===== src/rtl/hazard_scoreboard_pkg.sv =====
// Shared latency-class codes and default producer latencies
// used by the issue scoreboard, pipeline and forwarding logic.
package hazard_scoreboard_pkg;

  typedef enum logic [1:0] {
    LAT_CLASS_ALU  = 2'd0,
    LAT_CLASS_LOAD = 2'd1,
    LAT_CLASS_SAD  = 2'd2,
    LAT_CLASS_RSV  = 2'd3
  } lat_class_e;

  localparam int LAT_ALU_DEF  = 1;
  localparam int LAT_LOAD_DEF = 2;
  localparam int LAT_SAD_DEF  = 4;
  localparam int CW_DEF       = 3;

endpackage


===== src/rtl/hazard_scoreboard_ready_counter.sv =====
// Per-register ready counter: decrements toward zero every cycle and
// on load keeps the larger of the decremented value and the new latency.
module reg_ready_counter #(
  parameter int CW = 3
) (
  input  logic          clk,
  input  logic          reset,
  input  logic          load,
  input  logic [CW-1:0] load_val,
  output logic [CW-1:0] cnt,
  output logic          nonzero
);

  logic [CW-1:0] dec;
  logic [CW-1:0] nxt;

  always_comb begin
    dec = (cnt != '0) ? cnt - 1'b1 : '0;
    nxt = dec;
    if (load && (load_val > dec)) begin
      nxt = load_val;
    end
  end

  always_ff @(posedge clk) begin
    if (reset) begin
      cnt <= '0;
    end else begin
      cnt <= nxt;
    end
  end

  assign nonzero = (cnt != '0);

endmodule


===== src/rtl/hazard_scoreboard.sv =====
// ID->EX issue scoreboard: stalls ID until sources are forwardable.
// Optional HAZARD_STALL_STATS_EN adds a saturating stall-cycle counter.
module hazard_scoreboard
  import hazard_scoreboard_pkg::*;
#(
  parameter int LAT_ALU  = LAT_ALU_DEF,
  parameter int LAT_LOAD = LAT_LOAD_DEF,
  parameter int LAT_SAD  = LAT_SAD_DEF,
  parameter int CW       = CW_DEF
) (
  input  logic        Clk,
  input  logic        Reset,
  input  logic        id_valid,
  input  logic [4:0]  id_rs,
  input  logic [4:0]  id_rt,
  input  logic        id_use_rs,
  input  logic        id_use_rt,
  input  logic        id_writes,
  input  logic [4:0]  id_wr_reg,
  input  logic [1:0]  id_lat_class,
  input  logic        flush,
  output logic        stall,
  output logic        issue_fire,
  output logic [31:0] pending_mask,
  output logic [31:0] stall_cycles
);

  localparam logic [CW-1:0] LV_ALU  = CW'(LAT_ALU - 1);
  localparam logic [CW-1:0] LV_LOAD = CW'(LAT_LOAD - 1);
  localparam logic [CW-1:0] LV_SAD  = CW'(LAT_SAD - 1);

  logic [CW-1:0] cnt [32];
  logic [31:0]   nz;
  logic [CW-1:0] lat_val;
  logic          hazard;
  logic          wr_en;

  assign cnt[0] = '0;
  assign nz[0]  = 1'b0;

  always_comb begin
    lat_val = LV_SAD;
    case (id_lat_class)
      LAT_CLASS_ALU:  lat_val = LV_ALU;
      LAT_CLASS_LOAD: lat_val = LV_LOAD;
      default:        lat_val = LV_SAD;
    endcase
  end

  assign hazard = (id_use_rs & nz[id_rs])
                | (id_use_rt & nz[id_rt]);
  assign stall      = id_valid & ~flush & hazard;
  assign issue_fire = id_valid & ~flush & ~hazard;
  assign wr_en = issue_fire & id_writes
               & (id_wr_reg != 5'd0);

  for (genvar r = 1; r < 32; r++) begin : g_cnt
    reg_ready_counter #(.CW(CW)) u_cnt (
      .clk      (Clk),
      .reset    (Reset),
      .load     (wr_en && (id_wr_reg == 5'(r))),
      .load_val (lat_val),
      .cnt      (cnt[r]),
      .nonzero  (nz[r])
    );
  end

  // Flags come straight from the counter flops, so they move on the same edge.
  assign pending_mask = nz;

`ifdef HAZARD_STALL_STATS_EN
  logic [31:0] stat_q;

  always_ff @(posedge Clk) begin
    if (Reset) begin
      stat_q <= '0;
    end else if (stall && (stat_q != 32'hFFFF_FFFF)) begin
      stat_q <= stat_q + 32'd1;
    end
  end

  assign stall_cycles = stat_q;
`else
  assign stall_cycles = 32'd0;
`endif

endmodule


===== config.mk =====
export PLATFORM = ihp-sg13g2
export DESIGN_NAME = hazard_scoreboard
export DESIGN_NICKNAME = d
export VERILOG_FILES = /design/src/rtl/hazard_scoreboard_pkg.sv /design/src/rtl/hazard_scoreboard_ready_counter.sv /design/src/rtl/hazard_scoreboard.sv
export SDC_FILE = /design/constraint.sdc
export NUM_CORES = 1
export LEC_CHECK = 0
export BUFFER_PORTS_ARGS = -buffer_cell sg13g2_buf_2
export CAP_MARGIN = 20
export CORE_ASPECT_RATIO = 0.9
export CORE_MARGIN = 20
export CORE_UTILIZATION = 59
export CTS_CLUSTER_DIAMETER = 80
export DETAILED_ROUTE_END_ITERATION = 8
export PLACE_DENSITY = 0.93
export SETUP_SLACK_MARGIN = 0.05
export SLEW_MARGIN = 20
export SYNTH_ARGS = -nofsm -noshare
export SYNTH_HDL_FRONTEND = slang
export SYNTH_SLANG_ARGS = --single-unit

===== constraint.sdc =====
create_clock -name Clk -period 2.5 [get_ports Clk]
set_input_delay 0.625 -clock Clk [delete_from_list [all_inputs] [get_ports Clk]]
set_output_delay 0.625 -clock Clk [all_outputs]
set_load 0.03 [all_outputs]

After elaboration in Yosys (flattened, before gate mapping)
Index checks and enable logic that the tools add are counted.
W data, S select, Z words.
- $add $sub $neg: 31
- magnitude comparators: 33
- eq/ne operators: 32
- mux-type cells: 67
- bitwise operators: 10
- reductions and logical operators: 95
- operators with widths (kind ; count):
    $mux W3 ; 62
    $gt A2 B3 Y1 ; 31
    $reduce_bool A3 Y1 ; 31
    $sub A3 B1 Y3 const B ; 31
    $eq A5 B5 Y1 const B ; 16
    $logic_and A1 B1 Y1 ; 62
    $eq A5 B4 Y1 const B ; 8
    $eq A5 B3 Y1 const B ; 4
    $lt A5 B6 Y1 const B ; 2
    $bmux W1 S5 ; 2
    $eq A5 B2 Y1 const B ; 2
    $and A1 B1 Y1 ; 7
    $eq A5 B1 Y1 const B ; 1
    $reduce_bool A5 Y1 ; 1
    $pmux W2 S2 ; 1
    $eq A2 B1 Y1 const B ; 1
    $logic_not A2 Y1 ; 1
    $mux W1 ; 2
    $not A1 Y1 ; 2
    $or A1 B1 Y1 ; 1
- flip-flop bits (word level): 93
- bits of input ports: 24
- output and inout bits: 66
- word-level logic and storage cells: 299

Logic depth before layout (Yosys ltp)
Gate-level depths: netlist of the first run.
- word-level depth: 12
- mapped depth: 11
- depth with buffers taken out: 9

Hierarchy
A second synthesis of the first run with hierarchy kept.
- cell total of the unflattened synthesis: 991
- area total of the unflattened synthesis: 14384.6 sq um
- by module, submodules not included (module ; times used ; cells an instance ; area an instance (sq um) ; sequential area each (sq um)):
    reg_ready_counter ; 31 ; 26 ; 377.4 ; 147.0
    hazard_scoreboard ; 1 ; 185 ; 2685.3 ; 0.0

Worst setup path after synthesis of the first run
No wires, ideal clock.
- path kind: input to output
- from: input id_rt[0]
- to: output stall
- data arrival time: 1.699 ns
- required time: 1.875 ns
- path slack: 0.176 ns
- stages: 8
- buffers on the path: 3
- cells stage by stage: buf_4 mux4_1 mux4_1 a22oi_1 nor2_2 buf_8 buf_8 nor2b_1
- longest elaborated chain between the ends: 5
- RTL lines (what ; line ; text):
    start, declared ; hazard_scoreboard.sv:15 ; input logic [4:0] id_rt,
    $bmux W1 S5 ; hazard_scoreboard.sv:51 ; | (id_use_rt & nz[id_rt]);
    $mux W1 (not written as such) ; hazard_scoreboard.sv:51 ;
    $and A1 B1 Y1 ; hazard_scoreboard.sv:51 ;
    $or A1 B1 Y1 ; hazard_scoreboard.sv:51 ;
    $and A1 B1 Y1 ; hazard_scoreboard.sv:52 ; assign stall = id_valid & ~flush & hazard;
    end, declared ; hazard_scoreboard.sv:22 ; output logic stall,
No other way between the ends. The select of a mux whose other input is x is not followed.

Worst setup path after layout of the first run
- from: input id_rs[1]
- to: output issue_fire
- longest elaborated chain between the ends: 6
- RTL lines (what ; line ; text):
    start, declared ; hazard_scoreboard.sv:14 ; input logic [4:0] id_rs,
    $bmux W1 S5 ; hazard_scoreboard.sv:50 ; assign hazard = (id_use_rs & nz[id_rs])
    $mux W1 (not written as such) ; hazard_scoreboard.sv:50 ;
    $and A1 B1 Y1 ; hazard_scoreboard.sv:50 ;
    $or A1 B1 Y1 ; hazard_scoreboard.sv:51 ;
    $not A1 Y1 ; hazard_scoreboard.sv:53 ; assign issue_fire = id_valid & ~flush & ~hazard;
    $and A1 B1 Y1 ; hazard_scoreboard.sv:53 ;
    end, declared ; hazard_scoreboard.sv:23 ; output logic issue_fire,
No other way between the ends. The select of a mux whose other input is x is not followed.

==> results of run 1 <==
[power groups by stage]
| stage | Sequential, W | Combinational, W | Clock (W) |
|---|---|---|---|
| after floorplan | 0.00204 | 0.000162 | 0 |
| after global placement | 0.00204 | 0.000187 | 0 |
| after detailed placement | 0.00204 | 0.000189 | 0 |
| after CTS | 0.00202 | 0.000192 | 0.00142 |
| after global routing | 0.00202 | 0.000214 | 0.00147 |
| final | 0.00202 | 0.000201 | 0.00141 |
[how the worst max path moves through the flow]
stage	startpoint	endpoint	cells after the start
after floorplan	id_rt[0]	stall	8
after global placement	id_rt[0]	issue_fire	10
after detailed placement	id_rs[1]	issue_fire	9
after CTS	id_rs[1]	issue_fire	9
after global routing	id_rs[1]	issue_fire	9
final	id_rs[1]	issue_fire	9
[layer usage]
| metal | GRT usage, % | part of all wire [%] | up-vias |
|---|---|---|---|
| Metal1 | - | - | 2551 |
| Metal4 | 0.619 | 6.5 | 0 |
| Metal5 | 0 | 0 | - |
| Metal3 | 14.3 | 42 | 225 |
| Metal2 | 25.0 | 52 | 2300 |
[layout by cell type (no fill, tap or decap), types with 15 or more instances in the layout]
cell             Yosys  final
sg13g2_nand4_1      16     16
sg13g2_tiehi         1     93
sg13g2_nand2_1      71     71
sg13g2_nor3_2       29     29
sg13g2_nor3_1       41     41
sg13g2_dfrbpq_1     93     93
sg13g2_nor4_1       16     16
sg13g2_nor2_1       36     36
sg13g2_buf_2         1     58
sg13g2_nor2b_1      36     36
sg13g2_nand3_1      19     19
sg13g2_buf_1        87     34
sg13g2_or2_1        29     29
sg13g2_a21oi_1      69     69
sg13g2_mux2_1       34     34
sg13g2_buf_16        0     16
sg13g2_tielo         1     33
sg13g2_mux4_1       15     15
sg13g2_inv_1        69     72
[logic make-up (layout without fill, tap and decap cells)]
logic type / count (synthesis) / count (layout) / share of synthesized area [%]
and+or+nand+nor: 311 / 311 / 27.4
DFF: 93 / 93 / 42.8
AOI/OAI and AO/OA: 82 / 82 / 7.32
muxes: 49 / 49 / 11.2
buffers and inverters: 167 / 183 / 11.2
other: 2 / 126 / 0.136
[per-stage QoR]
stage | cell area, µm² | setup WS, ns | hold slack (ns) | util (%)
floorplan | 11600 | 0.176 | 0.283 | -
global placement | 11500 | 0.229 | 0.298 | 65.6
detailed placement | 11500 | 0.125 | 0.303 | 65.6
CTS | 12300 | 0.144 | 0.312 | 69.9
global route | 12300 | 0.0870 | 0.329 | 69.9
finish | 12300 | 0.142 | 0.312 | 69.9
[cell type report]
| class | count | share of cell area [%] |
|---|---|---|
| tie cells | 126 | 7.43 |
| flip-flops and latches | 93 | 37.0 |
| inverters | 70 | 3.11 |
| clock buffers | 17 | 6.09 |
| multi-input cells | 442 | 39.7 |
| repair buffers | 93 | 6.47 |
| clock inverters | 3 | 0.133 |
[worst register-to-register path, stage by stage (launching register included)]
cell and delay (ns):
sg13g2_dfrbpq_1 0.20, sg13g2_nor3_2 0.25, sg13g2_mux4_1 0.27, sg13g2_mux4_1 0.18, sg13g2_a22oi_1 0.09, sg13g2_nor2_2 0.14, sg13g2_buf_1 0.17, sg13g2_buf_1 0.18
sg13g2_nand3_1 0.20, sg13g2_mux2_1 0.20
==> results, run 1 <==
- The clock latency on the worst-skew pair is 0.30 ns.
- After layout, the worst path uses a little over nine tenths of the clock period.
- The number of max-fanout violations in the final report is 1.
- The slowest cell on the critical path is sg13g2_mux2_1.
- In this run, the combinational gates consume 5.5% of the power.
- The clock network is responsible for roughly two fifths of the overall power.
- The worst hold path passes through 2 cells.
- The worst setup path is of the input pin to output port kind.
- The detailed router finished its first iteration with between 300 and 400 violations.
- The largest register by flop count is g_cnt.u_cnt.cnt.
- The setup TNS is 0 ns.
- The pin count of the biggest net entering global routing is 17.
- The half-perimeter wire length of the detailed placement result is roughly 16 mm.
- The detailed router put a total of between 10 and 15 mm of wire on Metal2.
- In this run the most critical hold path is launched from g_cnt[20].u_cnt.cnt[2]$_SDFF_PP0_.
- The terminating pin of the worst hold path is g_cnt[20].u_cnt.cnt[2]$_SDFF_PP0_.
- The worst register-to-register path ends at g_cnt[24].u_cnt.cnt[1]$_SDFF_PP0_.
- The synthesized design spends more area on one cell type than any other, namely sg13g2_dfrbpq_1.
- The internal power of the cells is slightly above 0.003 W.
- The starting density of the core is around three fifths.
- The congestion estimate from routability-driven global placement came to around 0.5.
- The count of endpoints failing setup in the final report is 0.
- The number of hold violations in the final report came to 0.
- Summing all flip-flop and latch instances after layout gives around 4600 µm².
- Sorting the synthesized cells by area gives the leading types as sg13g2_dfrbpq_1 (43%), sg13g2_buf_1 (5.9%), sg13g2_a21oi_1 (5.9%).
- The max-slew violation count is 0.
- The clock root buffer master is sg13g2_buf_8.
- The number of different library cells used by synthesis comes to 31.
- The floorplan step set the die height to about 170 µm.
- The clock net in this run drives a total of 93 sinks.
- Power comes to roughly 0.0036 W.
- For this run, the number of Yosys warnings is 1.
- The clock tree skew after final layout is about 0.013 ns.
- The die is 182 µm wide.
- The first global-routing pass estimated 33.7 mm of wire.
- The layout has slightly above 800 filler cells.
- Summing all multi-input logic gate instances after layout gives slightly below 5000 µm².
- STA classifies the critical path startpoint as an input pin.
- The most used flip-flop cell after synthesis is sg13g2_dfrbpq_1.
- The clock-pin slew reported for the worst setup and hold paths after clock tree synthesis is 0.03 ns.
- After detailed placement, the design holds a cell count of just over 800.
- The detailed-routing iteration count for the pre-antenna-repair pass is 4.
- TritonCTS built the clock tree.
- The maximum fanout along the worst path is 8.
- The post-CTS setup repair buffer count is 0.
- The per-cell via count in the routed design is ~6.0.
- Detailed routing inserted a total of approximately 5,100 vias.
- The number of buffers added by the clock tree synthesis step is 17.
- The number of gates resized after cts is 0.
- Summed over all layers, the routed wires come to roughly 22 mm.
- The leftover overflow at the end of global routing is 0.
- The checks that failed: max-fanout violations.
- The library cell with the highest instance count after synthesis is sg13g2_dfrbpq_1.
- The buffer depth of the longest clock path is 2.
- The flip-flop count of the largest register, all copies and words added is 93.
- For the worst setup path, the data required time is about 1.9 ns.
- The number of global-route vias before repair is about 5,000.
- Hold repair after CTS inserted 0 buffers.
- The commonest cells after synthesis are sg13g2_dfrbpq_1 (93), sg13g2_buf_1 (87), sg13g2_nand2_1 (71).
- Together, buffers and inverters on the worst path number 3.
- Setup repair after global routing left no endpoint under its margin.
- The worst hold path belongs to the class flop to flop.
- The share of the synthesized area in the top cell type is a little over two fifths.
- The number of inserted diodes is 0.
- The largest delay contributor family on the critical path is buffers and inverters.
- The final period demand of the worst path is ~2.4 ns.
- Measured in cells, the most critical reg-to-reg path has a length of 9.
- The sequential group share of total power is 55.6%.
- The slew at the pin closest to its max-slew limit is 0.471 ns.
- The initial antenna violation count is 0.
- Compared with the post-synthesis result, the final layout area differs by 15.5%.
- Walking the worst path, the cells encountered are buf_2 -> buf_2 -> mux2_1 -> a221oi_1 -> o21ai_1 -> a22oi_1 -> nor2_2 -> and2_1 -> buf_2.
- The register-to-register path setup slack is between 0.4 and 0.5 ns.
- In the final design database the tool counted between 800 and 900 nets.
- The ratio of cells with drive above 1 in the final layout is 12.9%.
- For this design the static power due to leakage is ~400 nW.
- The worst stage delay on the critical path is around 0.18 ns.
- Wire segments on Metal3 add up to a little over 9 mm in the final route.
- The number of cell rows is 33.
- In this run the power density over the cells is 295 nW/µm².
- The die outline area is approximately 30,000 µm².
- IR analysis of the VDD net gives a maximum drop of 0.00351 V.
- The deepest level of the CTS H-tree is 4.
- The number of violations of the max-capacitance limit is 0.
- In the routed design, unresolved DRC markers number 0.
- In the final layout, the registers with the most flip-flops are g_cnt.u_cnt.cnt (93).
- Headroom to the max-slew limit came out at between 80% and 90%.
- The launch instance of the worst register-to-register path is g_cnt[25].u_cnt.cnt[1]$_SDFF_PP0_.
- Synthesis inferred 93 register bits.
- Of the total power, the share spent switching nets is between 15 and 20%.
- During tapcell insertion the tool placed 0 well taps.
- The port buffer count is between 50 and 60.
- The routed length on Metal4 is 1.44 mm.
- The cell that appears most often on the critical path is sg13g2_buf_2.
- The gate count of the mapped netlist is between 700 and 800.
- The sequential fraction of the synthesis area is ~43%.
- The fmax is around 420 MHz.
- At the worst endpoint, the arrival time is around 1.7 ns.
- Once layout is complete, the cells apart from fillers number about 840.
- Pin placement for this block handled 90 I/O pins.
- The run finished, with violations left.
- The sort of element at the end of the critical path is an output port.
- The per-cell routed wire length is between 20 and 30 µm.
- Once detail routing completed, the nets flagged for antenna violations numbered 0.
- The cell area after technology mapping is 10,700 µm².
- The aggregate global-route resource usage is roughly a tenth.
- The core region is roughly 18,000 µm².
- The average cell area after synthesis is roughly 15 µm².
- The net switching power of the design is roughly 0.00059 W.
(Power assumes the default switching activity.)
==> inputs of run 2 (changes only) <==
Settings changed: CORE_UTILIZATION 59 to 53, PLACE_DENSITY 0.93 to 0.89.
Clock period 2.5 ns to 2.15 ns, I/O delays scaled along.
==> run 2 against run 1 <==
  * The run still ends with max-fanout violations unresolved
  * Worst setup slack got worse by 0.090 ns
  * Count of clock-buffer cells in the layout unchanged
  * Power increased by 17%
  * Critical path type unchanged
  * Highest routed layer is now Metal5
==> results, run 2 (synthesis results as in run 1) <==
- The flow ran to the end, but the final reports show violations.
- The checks that failed: max-fanout violations.
- TritonCTS built the clock tree.
- The Metal3 track utilization from global routing is roughly an eighth.
- For this run, the slowest stage of the critical path takes approximately 0.19 ns.
- The port buffer count is 56.
- The critical path is of the input pin to output port type.
- The endpoint required time on the critical path is approximately 1.6 ns.
- Counting every sink on the clock net gives 93.
- The most numerous cell type found on the critical path is sg13g2_a22oi_1.
- The max-slew violation count is 0.
- The routed design could run at a clock period as short as between 2 and 2.5 ns.
- The net count of the finished layout is around 900.
- The half-perimeter wire length of the detailed placement result is 16.7 mm.
- The Metal2 capacity usage during global routing is roughly a quarter.
- OpenSTA, run right after detailed placement, puts the worst setup slack at 0.0276 ns.
- IR analysis of the VDD net gives a maximum drop of 0.00344 V.
- For this design, the CTS-stage hold fixing added 0 buffers.
- The Metal4 demand-to-capacity share in global routing is 0.268%.
- The tap cell count is 0.
- The number of hold violations in the final report was 0.
- For the worst setup path, the data arrival time is between 1.5 and 2 ns.
- The DRC violation count after routing is 0.
- The die covers 33,100 µm².
- Leaving out fill and tap cells, the most frequent cell in the layout is sg13g2_tiehi.
- Setup violations remaining at the end of the flow were counted as 0.
- The static leakage is 481 nW.
- The height of the die is 174 µm.
- After detailed routing, the number of vias per cell comes to a little under 6.
- Including well taps, the total number of placed cells is 831.
- The most used routing layer in global routing is Metal2.
- Setup repair after global routing could not meet its margin everywhere.
- Between clock sinks in the finished design, the worst skew comes to just under 0.003 ns.
- The ratio of cells with drive above 1 in the final layout is about 14%.
- The buffer depth of the longest clock path is 2.
- The placer congestion estimate is approximately 0.5.
- The signal on the critical path passes through buf_2 -> mux2_1 -> a22oi_1 -> mux4_1 -> a22oi_1 -> nor2_2 -> and2_1 -> buf_8.
- For the pin with the worst max-slew slack, the measured transition is approximately 0.46 ns.
- The initial antenna violation count was 0.
- The growth of design area from synthesis to finish is 18.9%.
- The routed layout has approximately 5,000 vias.
- In the layout the commonest cells are sg13g2_tiehi (93), sg13g2_dfrbpq_1 (82), sg13g2_inv_1 (72), sg13g2_nand2_1 (71), sg13g2_a21oi_1 (69).
- The slowest stage of the critical path belongs to the cell sg13g2_mux2_1.
- In the final layout, the registers with the most flip-flops are g_cnt.u_cnt.cnt (93).
- The final cell count without fillers is between 800 and 900.
- The detailed router finished its first iteration with roughly 270 violations.
- The fmax is between 400 and 500 MHz.
- The clock-pin slew reported for the worst setup and hold paths after clock tree synthesis is 0.03 ns.
- The worst hold path belongs to the class flop to flop.
- The total detailed-routing wirelength is about 22 mm.
- The pre-antenna-repair detailed-routing pass consisted of 5 iterations.
- The register with the most flip-flops in the layout has between 90 and 100 of them.
- The number of global-route vias before repair is slightly below 5,000.
- The sort of element at the end of the critical path is an output port.
- The later pin in the worst-skew pair is clocked with a latency of ~0.3 ns.
- The total power divided by cell area is ~330 nW/µm².
- Clock tree synthesis inserted a total of 17 buffers.
- Setup slack closes at between 0.05 and 0.06 ns.
- In this run the count of I/O pins placed on the die edge is 90.
- The number of antenna diodes in the final layout is 0.
- The critical path launch point type is an input pin.
- The initialized floorplan defines 34 standard-cell rows.
- The largest register by flop count is g_cnt.u_cnt.cnt.
- The clock root buffer master is sg13g2_buf_8.
- The per-cell routed wire length is between 20 and 30 µm.
- The pin count of the biggest net entering global routing is 17.
- The deepest level of the CTS H-tree is 4.
- The relative slew slack is ~82%.
- The part of the cycle the worst path needs is between 90% and 100%.
- The global-route wire length before repair is 33.6 mm.
- The overall die width is between 150 and 200 µm.
- The core region area is 19,200 µm².
- The leftover overflow at the end of global routing is 0.
- The number of violations of the max-capacitance limit is 0.
- The aggregate global-route resource usage is between 8 and 9%.
- The post-route antenna net violation count is 0.
- The initial utilization of the core area, before any placement, comes to a little under three fifths.
- The maximum fanout along the worst path is 8.
- The number of max-fanout violations in the final report was 1.
-- run 2: stage by stage --
stage | cell area [µm²] | hold slack [ns] | TNS [ns] | power (W) | utilization (%)
CTS | 12400 | 0.311 | 0 | 0.00424 | 64.7
finish | 12700 | 0.301 | 0 | 0.00424 | 66.0
global route | 12700 | 0.319 | -0.00842 | 0.00434 | 66.0
global placement | 11600 | 0.298 | 0 | 0.00260 | 60.7
detailed placement | 11600 | 0.303 | 0 | 0.00260 | 60.7
floorplan | 11600 | 0.283 | 0 | 0.00256 | -
-- run 2: report_power, final --
group	internal [W]	switching (W)
combinational	0.0000833	0.000164
sequential	0.00235	0.00000148
clock	0.00112	0.000530
total	0.00355	0.000696
-- run 2: worst paths after layout --
| check | start | to | slack [ns] | depth (start not counted) |
|---|---|---|---|---|
| worst max-delay path | id_rs[1] | issue_fire | 0.05 | 8 |
| worst min-delay path | g_cnt[19].u_cnt.cnt[2]$_SDFF_PP0_ | g_cnt[19].u_cnt.cnt[2]$_SDFF_PP0_ | 0.30 | 2 |
| worst max register to register | g_cnt[15].u_cnt.cnt[0]$_SDFF_PP0_ | g_cnt[17].u_cnt.cnt[1]$_SDFF_PP0_ | 0.24 | 10 |
| worst min register to register | g_cnt[19].u_cnt.cnt[2]$_SDFF_PP0_ | g_cnt[19].u_cnt.cnt[2]$_SDFF_PP0_ | 0.30 | 2 |
-- run 2: timing repair --
| action | in CTS | in global routing |
|---|---|---|
| resized for setup | 0 | 16 |
| hold endpoints to repair | 0 | 0 |
| endpoints found under the setup margin | 0 | 2 |
| setup buffers | 0 | 27 |
-- run 2: per-layer routing --
layer	routed length [µm]	share of wire (%)
Metal3	8910	40
Metal5	86	0.39
Metal2	12200	55
Metal4	1070	4.8
-- run 2: worst max-delay path: cells and delay by family --
kind / cells / cell delay [ns]
buffers and inverters: 2 / 0.22
AO/OA/AOI/OAI: 2 / 0.17
multiplexers: 2 / 0.37
AND/OR/NAND/NOR: 2 / 0.25
-- run 2: area by class of cell --
| type | count | area (µm²) |
|---|---|---|
| Timing Repair Buffer | 127 | 1130 |
| Inverter | 70 | 383 |
| Clock inverter | 3 | 16.3 |
| Tie cell | 126 | 914 |
| Sequential cell | 93 | 4580 |
| Fill cell | 936 | 6520 |
| Multi-Input combinational cell | 442 | 4900 |
| Clock buffer | 17 | 749 |
==> inputs of run 3 (changes only) <==
Settings changed: BUFFER_PORTS_ARGS -buffer_cell sg13g2_buf_2 to unset, CORE_UTILIZATION 53 to 57, DONT_BUFFER_PORTS set to 1, PLACE_DENSITY 0.89 to 0.88.
==> run 3 against run 2 <==
  * The run still ends with max-fanout violations unresolved
  * Flip-flop and latch count unchanged
  * Count of clock-buffer cells in the layout is the same
  * Global-route usage is 0.52 points higher
  * Clock power about the same
  * Routed wire length shrank 2.7%
  * Worst setup slack improved by 0.059 ns
  * Power is 1.8% lower
  * Critical path type is now flop to output port
  * Highest routed layer unchanged
==> results, run 3 (synthesis results as in run 1) <==
- The leftover overflow at the end of global routing is 0.
- The fmax is 490 MHz.
- The most used routing layer in global routing is Metal2.
- The setup TNS is 0 ns.
- After clock tree synthesis, the clock-pin slew on the worst setup and hold paths is 0.03 ns.
- In this run, the number of DRC markers left after iteration 0 of detailed routing was 444.
- For this run, design rule violations remaining after detail routing come to 0.
- The run finished, with violations left.
- The sort of element at the end of the critical path is an output port.
- The worst setup path is launched from a flop.
- The number of vias in the routed layout is approximately 4,800.
- The number of max-fanout violations in the final report came to 1.
- The die outline area is 31,200 µm².
- Counting I/O delays and the setup requirement, the final critical path takes approximately 2 ns.
- 90 I/O pins were placed.
- The area of all placed cells without fillers is 11,700 µm².
- The tap cell count is 0.
- The final reports fail on max-fanout violations.
- At the worst endpoint, the required time is 1.61 ns.
- The critical path is of the flop to output port type.
- Registers take 4560 µm².
- In this run, CTS created clock tree buffers numbering 17.
- The end of the worst register-to-register path is g_cnt[6].u_cnt.cnt[1]$_SDFF_PP0_.
- The worst hold-check slack is 0.305 ns.
- Max-cap violations in this run came to 0.
- The worst hold path startpoint is Reset.
- The final cell count without fillers is between 700 and 800.
- The clock reaches the later pin of the worst-skew pair after ~0.3 ns.
- The static leakage is between 400 and 500 nW.
- The final layout contains routed wiring with a total length of roughly 22 mm.
- In this run the core area contains 33 standard-cell rows.
- The path with the worst hold slack has its endpoint at g_cnt[7].u_cnt.cnt[0]$_SDFF_PP0_.
- The deepest level of the CTS H-tree is 4.
- The clock arrives with 0.00465 ns of skew.
- The filler cell count is 849.
- The first global-routing pass estimated roughly 33 mm of wire.
- In the final layout, the registers with the most flip-flops are g_cnt.u_cnt.cnt (93).
- Routability-driven placement finished with a final weighted congestion of 0.507.
- The cell with the most instances on the worst path is sg13g2_a22oi_1.
- The total power divided by cell area is between 300 and 400 nW/µm².
- The data arrival time at the worst-slack endpoint is about 1.5 ns.
- In the layout the commonest cells are sg13g2_tiehi (93), sg13g2_dfrbpq_1 (91), sg13g2_inv_1 (72), sg13g2_nand2_1 (71), sg13g2_a21oi_1 (69).
- The Metal3 track utilization from global routing is 13.8%.
- The startpoint identified for the worst register-to-register timing path is g_cnt[23].u_cnt.cnt[2]$_SDFF_PP0_.
- The ratio of cells with drive above 1 in the final layout is 7.21%.
- Once the floorplan was initialized, standard cells occupied about three fifths of the core.
- The number of global-route vias before repair is between 4,000 and 5,000.
- The worst-case IR drop observed on VDD is around 0.0084 V.
- The Metal4 demand-to-capacity share in global routing is less than 1%.
- After layout, the worst path uses roughly 95% of the clock period.
- The port buffer count is 0.
- The per-cell routed wire length is about 28 µm.
- TritonCTS built the clock tree.
- Detailed placement ended at an HPWL of 16.4 mm.
- Counting cells, the worst reg-to-reg path comes to 11.
- After detailed placement, the total cell area comes to 10,900 µm².
- After detailed routing, the number of vias per cell comes to slightly above 6.
- Setup repair after global routing left no endpoint under its margin.
- The largest register by flop count is g_cnt.u_cnt.cnt.
- Global routing used about a tenth of the available tracks.
- In the final layout, the multi-input gates occupy ~5000 µm².
- The worst stage delay on the critical path is approximately 0.22 ns.
- The clock root buffer master is sg13g2_buf_8.
- From bottom edge to top edge, the die measures roughly 170 µm.
- The slew at the pin closest to its max-slew limit is approximately 0.45 ns.
- The clock sink count is 93.
- The overall die width is between 150 and 200 µm.
- The post-route antenna net violation count is 0.
- Among all stages on the critical path, the largest delay is contributed by sg13g2_mux4_1.
- The worst register-to-register path has a setup slack of ~0.24 ns.
- The cell count after placement is 750.
- The register with the most flip-flops in the layout has 93 of them.
- The pin count of the biggest net entering global routing is 95.
- Relative to the synthesized area, the layout overhead comes to 9.98%.
- The number of inserted diodes is 0.
- Setup violations remaining at the end of the flow were counted as 0.
- The initial antenna violation count is 0.
- Headroom to the max-slew limit came out at between 80 and 90%.
- The hold buffer count at CTS is 0.
- The pre-antenna-repair detailed-routing pass consisted of 5 iterations.
- After the last flow step, the layout net total stands at 800.
- In this run the worst path has a maximum fanout of 4.
- The buffer depth of the longest clock path is 2.
- The max-slew violation count is 0.
- The library cell used most frequently in the layout, excluding fill and tap cells, is sg13g2_tiehi.
- The core region area is 17,900 µm².
- Traced cell by cell, the critical path runs through nor3_2 -> mux4_1 -> a21oi_1 -> a22oi_1 -> a22oi_1 -> nor2_2 -> and2_2.
- Global routing consumed, on the Metal2 layer, 24.2% of the routing resources.
- The overall power consumption is about 0.0042 W.
- The number of hold violations in the final report is 0.
- The min-delay analysis places its worst path in the category input pin to flop.
- The instance count along the most critical hold path is 1.
==> run 3: changes by cell type in the layout (fill, tap and decap cells not counted), sizes merged <==
cell	delta
buf	-101
==> run 3: layer usage <==
metal | part of all wire (%) | wire (µm)
Metal5 | 0.088 | 19
Metal4 | 7.2 | 1560
Metal3 | 41 | 8870
Metal2 | 52 | 11200
==> run 3: power breakdown <==
part | switching, W | total [W] | internal, W
registers | 0.00000146 | 0.00235 | 0.00234
clock network | 0.000533 | 0.00165 | 0.00112
logic | 0.000118 | 0.000171 | 0.0000528
==> run 3: worst max-delay path by stage <==
stage               cells past startpoint                         startpoint                           endpoint  slack, ns
floorplan                               8                           id_rt[0]                         issue_fire       0.08
global placement                        7                           id_valid  g_cnt[28].u_cnt.cnt[1]$_SDFF_PP0_       0.25
detailed placement                     10                           id_rt[1]  g_cnt[25].u_cnt.cnt[1]$_SDFF_PP0_       0.21
CTS                                     8   g_cnt[3].u_cnt.cnt[0]$_SDFF_PP0_                         issue_fire       0.05
global route                            7  g_cnt[23].u_cnt.cnt[2]$_SDFF_PP0_                         issue_fire       0.04
finish                                  7  g_cnt[23].u_cnt.cnt[2]$_SDFF_PP0_                         issue_fire       0.11
==> run 3: what timing repair did <==
action | CTS | global route
resized for setup | 1 | 3
endpoints found under the setup margin | 1 | 1
pin swaps | 0 | 5
setup buffers | 0 | 7
==> run 3: through the flow <==
stage | worst slack, ns | util, %
3_5_place_dp | 0.206 | 60.8
5_1_grt | 0.0409 | 65.4
4_1_cts | 0.0524 | 65.1
3_3_place_gp | 0.247 | 60.8
2_1_floorplan | 0.0790 | -
6_report | 0.111 | 65.4
==> run 3: layout make-up <==
class	instances	area share [%]
multi-input combinational	442	41.8
sequential	93	38.9
tie	126	7.81
clock buffer	17	6.40
inverter	70	3.30
timing repair buffer	26	1.64
clock inverter	3	0.139
==> run 3: critical path, delay by kind of cell (launching register included) <==
family	cells	cell delay (ns)
muxes	1	0.22
AOI/OAI and AO/OA	3	0.30
DFF	1	0.21
and+or+nand+nor	3	0.48
